File: src/rtl/barrel_shift_sequencer.sv
// Multi-cycle shift controller iterating a 4-bit logical barrel shifter over a wide shift amount.
// Optional macro SEQ_FASTPATH_EN: amounts >= 4 skip iteration and complete with a zero result.

module barrel_shifter_4bit (
  input  logic [3:0] A,
  input  logic [1:0] sel,
  input  logic       dir,
  output logic [3:0] out
);
  always_comb begin
    out = dir ? (A >> sel) : (A << sel);
  end
endmodule

// state | meaning
// IDLE  | ready for a command, accumulator holds the last result
// SHIFT | applying up to STEP_MAX bits per cycle until rem reaches zero
// DONE  | result presented, waiting for out_ready
module barrel_shift_sequencer #(
  parameter int AMT_W    = 4,
  parameter int STEP_MAX = 3
) (
  input  logic             clk,
  input  logic             rst_n,
  input  logic             in_valid,
  output logic             in_ready,
  input  logic [3:0]       in_data,
  input  logic [AMT_W-1:0] in_amt,
  input  logic             in_dir,
  output logic             out_valid,
  input  logic             out_ready,
  output logic [3:0]       out_data,
  output logic             busy
);

  if (STEP_MAX < 1 || STEP_MAX > 3) begin : g_bad_step
    $error("barrel_shift_sequencer: STEP_MAX must be 1..3");
  end
  if (AMT_W < 2) begin : g_bad_amt
    $error("barrel_shift_sequencer: AMT_W must be at least 2");
  end

  typedef enum logic [1:0] {
    IDLE  = 2'd0,
    SHIFT = 2'd1,
    DONE  = 2'd2
  } state_t;

  localparam logic [AMT_W-1:0] STEP_L = AMT_W'(STEP_MAX);

  state_t           state_q, state_d;
  logic [3:0]       acc_q, acc_d;
  logic [AMT_W-1:0] rem_q, rem_d;
  logic             dir_q, dir_d;
  logic [AMT_W-1:0] step;
  logic [3:0]       shf_out;
  logic             accept;

  assign accept = in_valid && (state_q == IDLE);

  // step never exceeds rem, so rem - step cannot wrap
  always_comb begin
    step = (rem_q < STEP_L) ? rem_q : STEP_L;
  end

  barrel_shifter_4bit u_shifter (
    .A   (acc_q),
    .sel (step[1:0]),
    .dir (dir_q),
    .out (shf_out)
  );

  always_ff @(posedge clk or negedge rst_n) begin
    if (!rst_n) begin
      state_q <= IDLE;
      acc_q   <= 4'd0;
      rem_q   <= '0;
      dir_q   <= 1'b0;
    end else begin
      state_q <= state_d;
      acc_q   <= acc_d;
      rem_q   <= rem_d;
      dir_q   <= dir_d;
    end
  end

  always_comb begin
    state_d = state_q;
    acc_d   = acc_q;
    rem_d   = rem_q;
    dir_d   = dir_q;
    case (state_q)
      IDLE: begin
        if (accept) begin
          dir_d = in_dir;
`ifdef SEQ_FASTPATH_EN
          if (in_amt > AMT_W'(3)) begin
            acc_d   = 4'd0;
            rem_d   = '0;
            state_d = DONE;
          end else begin
            acc_d   = in_data;
            rem_d   = in_amt;
            state_d = SHIFT;
          end
`else
          acc_d   = in_data;
          rem_d   = in_amt;
          state_d = SHIFT;
`endif
        end
      end
      SHIFT: begin
        acc_d = shf_out;
        rem_d = rem_q - step;
        // rem == 0 gives step == 0, so this also covers the zero-amount case
        if (rem_q == step) begin
          state_d = DONE;
        end
      end
      DONE: begin
        if (out_ready) begin
          state_d = IDLE;
        end
      end
      default: state_d = IDLE;
    endcase
  end

  always_comb begin
    in_ready  = (state_q == IDLE);
    out_valid = (state_q == DONE);
    busy      = (state_q != IDLE);
    out_data  = acc_q;
  end

endmodule

File: config.mk
export PLATFORM = asap7
export DESIGN_NAME = barrel_shift_sequencer
export DESIGN_NICKNAME = d
export VERILOG_FILES = /design/src/rtl/barrel_shift_sequencer.sv
export SDC_FILE = /design/constraint.sdc
export NUM_CORES = 1
export LEC_CHECK = 0
export BUFFER_PORTS_ARGS = -buffer_cell BUFx3_ASAP7_75t_R
export CORE_ASPECT_RATIO = 0.8
export CORE_MARGIN = 2
export CORE_UTILIZATION = 40
export CORNER = WC
export CTS_CLUSTER_SIZE = 20
export DETAILED_ROUTE_END_ITERATION = 6
export GPL_TIMING_DRIVEN = 0
export HOLD_SLACK_MARGIN = 5.0
export PLACE_DENSITY_LB_ADDON = 0.15
export SYNTH_ARGS = -nofsm -noshare
export SYNTH_HDL_FRONTEND = slang
export SYNTH_SLANG_ARGS = --single-unit
File: constraint.sdc
# times in ps, capacitances in fF
create_clock -name clk -period 800 [get_ports clk]
set_input_delay 0 -clock clk [delete_from_list [all_inputs] [get_ports clk]]
set_output_delay 0 -clock clk [all_outputs]
set_load 2 [all_outputs]
==> impl_results.md, run 1 <==
- Gr ovfl total: 0
- Ant diodes: 0
- Dpl hpwl: 233 µm
- Die height: 9.11 µm
- Mapped Cells: 107
- Wire per inst: 1.52 µm
- Die Area: 94.5 µm²
- # port buffers: 19
- Distinct cells, synth: 27
- Die Width: a little over 10 µm
- Avg Vias per Cell: 6.04
- Max Clock Freq: 2720 MHz
- Synth area leaders: DFFASRHQNx1 32%, AO21x1 8.7%, AND3x1 5.4%, OAI21x1 5.4%, AO32x1 4.5%
- Htree depth: 1
- Post-Route Skew: roughly 5.5 ps
- Number of global-route vias before repair: ~1100
- Clk Latency, worst-skew pair: 62 ps
- Rows: 18
- Syn Std Cell Area: roughly 13 µm²
- Power Density: approximately 7300 nW/µm²
- TritonCTS Sinks: 11
- Worst R2R Path Depth: 7
- Detailed Routing Iterations Pass 1: 3
- Critical path class: reg -> reg
- Crit. End Element: register
- # Max-Cap Violations: 0
- Initial DRC count: 33
- Hold EP: state_q[1]
- # hold bufs at CTS: 21
- Min Tclk post-route: 367 ps
- Post-synthesis register bit count: 11
- Most common cell after layout, fill and taps aside: BUFx2
- Root buf cell: BUFx2
- Status: complete, no violations
- Hold-critical path depth: 5
- First-pass GRT wire length: 507 µm
- R2R Setup Slk: 433 ps
- Core Region: 30.7 µm²
- Routed WL: 300 µm
- RR Endpoint: rem_q[3]
- Yosys Warn Count: 1
- Initial core utilization: 42.5%
- Synth top area share: 32.0%
- Worst R2R Start: state_q[0]
- Setup TNS: 0 ps
- Period utilization: 45.9%
- IO Pins: 20
- Antenna viol nets, final: 0
- P&R area growth vs syn: 38.1%
- Clock buffer depth: 2
- Number of remaining DRC errors: 0
- Slew @ Worst Pin: 98.1 ps
- Cts repair resizes: 0
- Worst hold path class: in -> reg
- Clock slew at reported path FFs: 32 ps
- Layout Nets: 175
- RSZ-0062 raised after global routing: no
- Routed vias: 1190
- Worst Setup SP: state_q[0]
- Final hold vios: 0
- TritonCTS buffer count: 3
- CP arrival: roughly 430 ps
- Worst Setup Start Kind: register
- Hold WS: roughly 16 ps
- Finished Cell Area: between 15 and 20 µm²
- Final setup vio count: 0
- Post-CTS Setup Repair Bufs: 0
- Sequential share of the synthesized area: 32.0%
- Most frequent cells in the layout: 29 x BUFx2, 21 x BUFx3, 13 x INVx1, 13 x AO21x1
- Pleak: 0.176 µW
- TritonCTS clock tree: done
- Slew Viols, Final: 0
- Post-DP Area: 16.2 µm²
- Worst-path fanout max: 9
- GRT Overall Usage: 4.18%
- Largest net degree at the start of global routing: 12
- Worst ir drop on vdd: 1.41 mV
- Placer congestion estimate: 0.495
- Avg Cell Area, Syn: 0.122 µm²
- Worst rel slew slack: 69.4%
- Post-synth top area cell: DFFASRHQNx1
- Share of cells above drive strength 1: ~43%
- Hold path start: out_ready
- CP Data Required Time: between 800 and 900 ps
==> registers in the layout, indices dropped and copies added, names as in the netlist <==
signal,cells
rem_q,4
out_data,4
state_q,2
dir_q,1
==> power breakdown <==
group | internal, µW | switching (µW) | total, µW
Combinational | 46.2 | 45.4 | 91.7
Clock | 3.94 | 4.52 | 8.46
Sequential | 23.1 | 7.36 | 30.5
==> cell families after synthesis <==
family          share of synthesized area, %
other cells                            0.336
compound gates                          31.4
simple gates                            25.6
flops                                   32.0
buf+inv                                 10.6
==> synthesized netlist by cell type <==
| master | number |
|---|---|
| AND4x1 | 1 |
| BUFx6f | 2 |
| AO32x1 | 5 |
| AOI22x1 | 3 |
| TIEHIx1 | 1 |
| OR4x1 | 1 |
| OR3x1 | 6 |
| BUFx2 | 4 |
| INVx1 | 13 |
| OA21x2 | 5 |
| NAND3x1 | 1 |
| DFFASRHQNx1 | 11 |
| AO221x1 | 1 |
| OR2x2 | 3 |
| INVx2 | 1 |
| NAND2x2 | 1 |
| NOR2x1 | 2 |
| OR5x1 | 1 |
| AO21x2 | 1 |
| AND3x1 | 8 |
| AO22x1 | 1 |
| AO21x1 | 13 |
| AOI211x1 | 2 |
| AND2x2 | 6 |
| OAI21x1 | 6 |
| BUFx3 | 2 |
| NAND2x1 | 6 |
==> per-stage QoR <==
step	util, %	cells	power [µW]	worst slack [ps]
final	58.6	197	131	433
after global routing	58.6	197	137	419
after CTS	58.6	197	131	434
after detailed placement	52.7	172	119	440
after global placement	52.7	172	118	440
after floorplan	-	117	103	453
==> final cells by class <==
cell class	count	area, µm²
inverters	14	0.627
repair buffers	40	3.19
clock buffers	4	0.292
multi-input cells	73	7.44
flip-flops and latches	11	4.17
fillers	182	12.7
plain buffers	8	0.758
tie cells	11	0.481
well taps	36	1.05
==> worst max-delay path by stage <==
| stage | slack [ps] | to |
|---|---|---|
| after global placement | 440 | out_data[1] |
| after detailed placement | 440 | out_data[0] |
| final | 433 | rem_q[3] |
| after floorplan | 453 | out_data[1] |
| after global routing | 419 | rem_q[3] |
| after CTS | 434 | rem_q[3] |
==> worst max-delay path, cell delays in order (launching register included) <==
cell and delay (ps):
DFFASRHQNx1 89, BUFx3 46, INVx2 32, OA21x2 62
OAI21x1 31, AO32x1 49, BUFx2 29, BUFx2 27
==> layer usage <==
metal / vias to the layer above / GRT usage (%) / wire [µm]
M1: 471 / - / -
M2: 626 / 8.64 / 114
M3: 73 / 8.20 / 141
M4: 20 / 1.72 / 28
M5: 0 / 1.84 / 16
M6: 0 / 0 / 0
M7: - / 0 / 0
(Power assumes the default switching activity.)
==> run 2: changes to the inputs <==
ABC_AREA = 1   (was not set)
clock period = 330 ps   (was 800 ps; I/O delays follow)
==> run 2 against run 1 <==
The flow now finishes with violations (setup timing). Non-clock buffer count up 15. Synthesized cell count stayed put. Clock power increased by 140%. Core utilization is 6.0 points higher.
==> impl_results.md, run 2 <==
- Die height: 9.27 µm (+1.8%)
- Final setup vio count: 6 (+6)
- Synth Flop Type: DFFASRHQNx1
- Distinct cells, synth: 26 (-3.7%)
- Initial DRC count: 22 (-33%)
- Antenna viol nets, final: 0 (unchanged)
- Detailed Routing Iterations Pass 1: 3 (unchanged)
- Dpl cells: 172 (unchanged)
- Crit. End Element: register
- Slew Viols, Final: 0 (unchanged)
- Post-synth top area cell: DFFASRHQNx1
- Slew @ Worst Pin: 98.7 ps (+0.625 ps)
- Layout Nets: 191 (+9.1%)
- Share of cells above drive strength 1: 48.0% (+5.2 points)
- Clock slew at reported path FFs: 36 ps (+5 ps)
- Most common library cells after synthesis: 13 x INVx1, 12 x NOR2x1, 11 x DFFASRHQNx1
- Routed vias: 1167 (-1.9%)
- Ant diodes: 0 (unchanged)
- Async SR Flop Fraction: 100% (unchanged)
- P&R area growth vs syn: 47.9%
- Worst R2R Path Depth: 7 (unchanged)
- Hold WS: 9.78 ps (-6.31 ps)
- Wire per inst: 1.45 µm (-5.0%)
- CP Data Required Time: 360 ps (-499 ps)
- Routed WL: 308 µm (+2.7%)
- Largest net degree at the start of global routing: 12 (unchanged)
- Number of remaining DRC errors: 0 (unchanged)
- IO Pins: 20 (unchanged)
- Avg Cell Area, Syn: 0.130 µm² (+6.5%)
- Worst ir drop on vdd: 4.83 mV (+240%)
- Layout Cells excl Fill: 213 (+8.1%)
- Worst Setup SP: rem_q[2]
- Syn Std Cell Area: 13.9 µm² (+6.5%)
- Final hold vios: 0 (unchanged)
- TritonCTS clock tree: done
- Worst Setup Start Kind: register
- Dpl hpwl: 227 µm (-3.0%)
- Worst hold path class: in -> reg
- Most frequent cells in the layout: 33 x BUFx2, 24 x BUFx3, 13 x INVx1
- Period utilization: 103% (+57 points)
- Most frequent cell after synthesis: INVx1
- Failing checks: setup timing
- Critical path class: reg -> reg
- TritonCTS buffer count: 3 (unchanged)
- Mapped Cells: 107 (unchanged)
- Power Density: 17800 nW/µm² (+150%)
- Gr ovfl total: 0 (unchanged)
- # Max-Cap Violations: 0 (unchanged)
- Finished Cell Area: 20.5 µm² (+14%)
- TritonCTS Sinks: 11 (unchanged)
- Htree depth: 1 (unchanged)
- Status: finished with violations
- Most common cell after layout, fill and taps aside: BUFx2
- Post-DP Area: 17.0 µm² (+5.1%)
- Initial core utilization: 43.7% (+1.3 points)
- Final setup margin: -10.1 ps (-443 ps)
- Pleak: 0.222 µW (+26%)
- Final Util: 64.6% (+6.0 points)
- Post-synthesis register bit count: 11 (unchanged)
- Post-Route Skew: 6.11 ps (+0.577 ps)
- Die Width: 10.6 µm (+2.0%)
- Root buf cell: BUFx2
- Core Region: 31.8 µm² (+3.4%)
- Worst rel slew slack: 69.2% (-0.20 points)
- First-pass GRT wire length: 501 µm (-1.2%)
- Synth area leaders: DFFASRHQNx1 30%, AOI21x1 7.6%, NOR2x1 7.6%, OAI21x1 7.6%, NAND2x1 5.0%
- Hold path start: in_valid
- GRT Overall Usage: 3.99% (-0.19 points)
- Min Tclk post-route: 340 ps (-27.2 ps)
- Worst-path fanout max: 5 (-4)
- Placer congestion estimate: 0.488 (-1.5%)
- Hold-critical path depth: 4 (-1)
- Fill count: 193 (+6.0%)
- RSZ-0062 raised after global routing: yes
- Rows: 18 (unchanged)
- Max Clock Freq: 2940 MHz (+8.0%)
- Avg Vias per Cell: 5.48 (-9.3%)
- Post-placement setup slack: -31.6 ps (-472 ps)
- Clk Latency, worst-skew pair: 61 ps (about the same)
- Worst R2R Start: rem_q[2]
- Die Area: 98.1 µm² (+3.8%)
- Number of global-route vias before repair: 1076 (-5.3%)
- # port buffers: 19 (unchanged)
- Yosys Warn Count: 1 (unchanged)
- Clock buffer depth: 2 (unchanged)
- Sequential share of the synthesized area: 30.0% (-1.9 points)
- Synth top area share: 30.0% (-1.9 points)
- CP arrival: 370 ps (-56 ps)
run 2: cell types whose count changed in the layout (fill, tap and decap cells not counted), moves of 4 or more:
cell	before	now
BUFx6f	2	9
AO21x1	13	5
BUFx2	29	33
AOI21x1	0	9
OR3x1	6	0
NOR2x1	2	11
AO32x1	5	1
run 2: what timing repair did:
item                                    4_1_cts  5_1_grt
setup buffers                                15        4
hold endpoints to repair                     22        0
hold buffers                                 19        0
pin swaps                                     6        8
gates cloned                                  0        0
resized for setup                             6        5
endpoints found under the setup margin        6        9
run 2: worst paths after layout:
check	slack, ps	to
max	-10	out_data[1]
min	10	rem_q[3]
max reg2reg	-10	out_data[1]
min reg2reg	102	out_data[1]
max in group asynchronous	272	state_q[0]
min in group asynchronous	25	out_data[3]
run 2: layout make-up:
class | count | area, µm² | area share, %
Buffer | 6 | 0.889 | 4.33
Clock buffer | 4 | 0.292 | 1.42
Inverter | 17 | 0.919 | 4.47
Multi-Input combinational cell | 71 | 7.86 | 38.3
Sequential cell | 11 | 4.17 | 20.3
Tap cell | 36 | 1.05 | 5.11
Tie cell | 11 | 0.481 | 2.34
Timing Repair Buffer | 57 | 4.87 | 23.7
run 2: cell families (layout without fill, tap and decap cells):
kind of cell | Yosys count | count (layout) | synth area share, %
buf+inv | 24 | 84 | 13.4
simple gates | 36 | 36 | 27.1
flops | 11 | 11 | 30.0
other cells | 1 | 11 | 0.315
compound gates | 35 | 35 | 29.1
run 2: stage by stage:
step / TNS (ps) / total power [µW]
CTS: -59.5 / 359
detailed placement: -144 / 297
global placement: -125 / 295
global route: -114 / 381
finish: -38.6 / 365
floorplan: -40.6 / 259
run 2: critical path: stages (launching register included):
cell and delay (ps):
DFFASRHQNx1 92, BUFx6f 33, AND3x1 41, BUFx6f 32
NAND2x2 15, OAI21x1 38, NOR3x1 35, AOI21x1 21
run 2: routing by layer:
metal / GRT usage [%] / vias to the layer above / wire, µm
M1: - / 477 / -
M2: 9.26 / 617 / 122
M3: 6.93 / 57 / 138
M4: 2.02 / 16 / 33
M5: 1.38 / 0 / 14
M6: 0 / 0 / 0
M7: 0 / - / 0
run 2: power breakdown:
part	internal, µW	switching [µW]	leakage [µW]
registers	56.4	11.3	0.0265
logic	135	142	0.192
clock network	9.55	10.8	0.00377
total	201	164	0.222
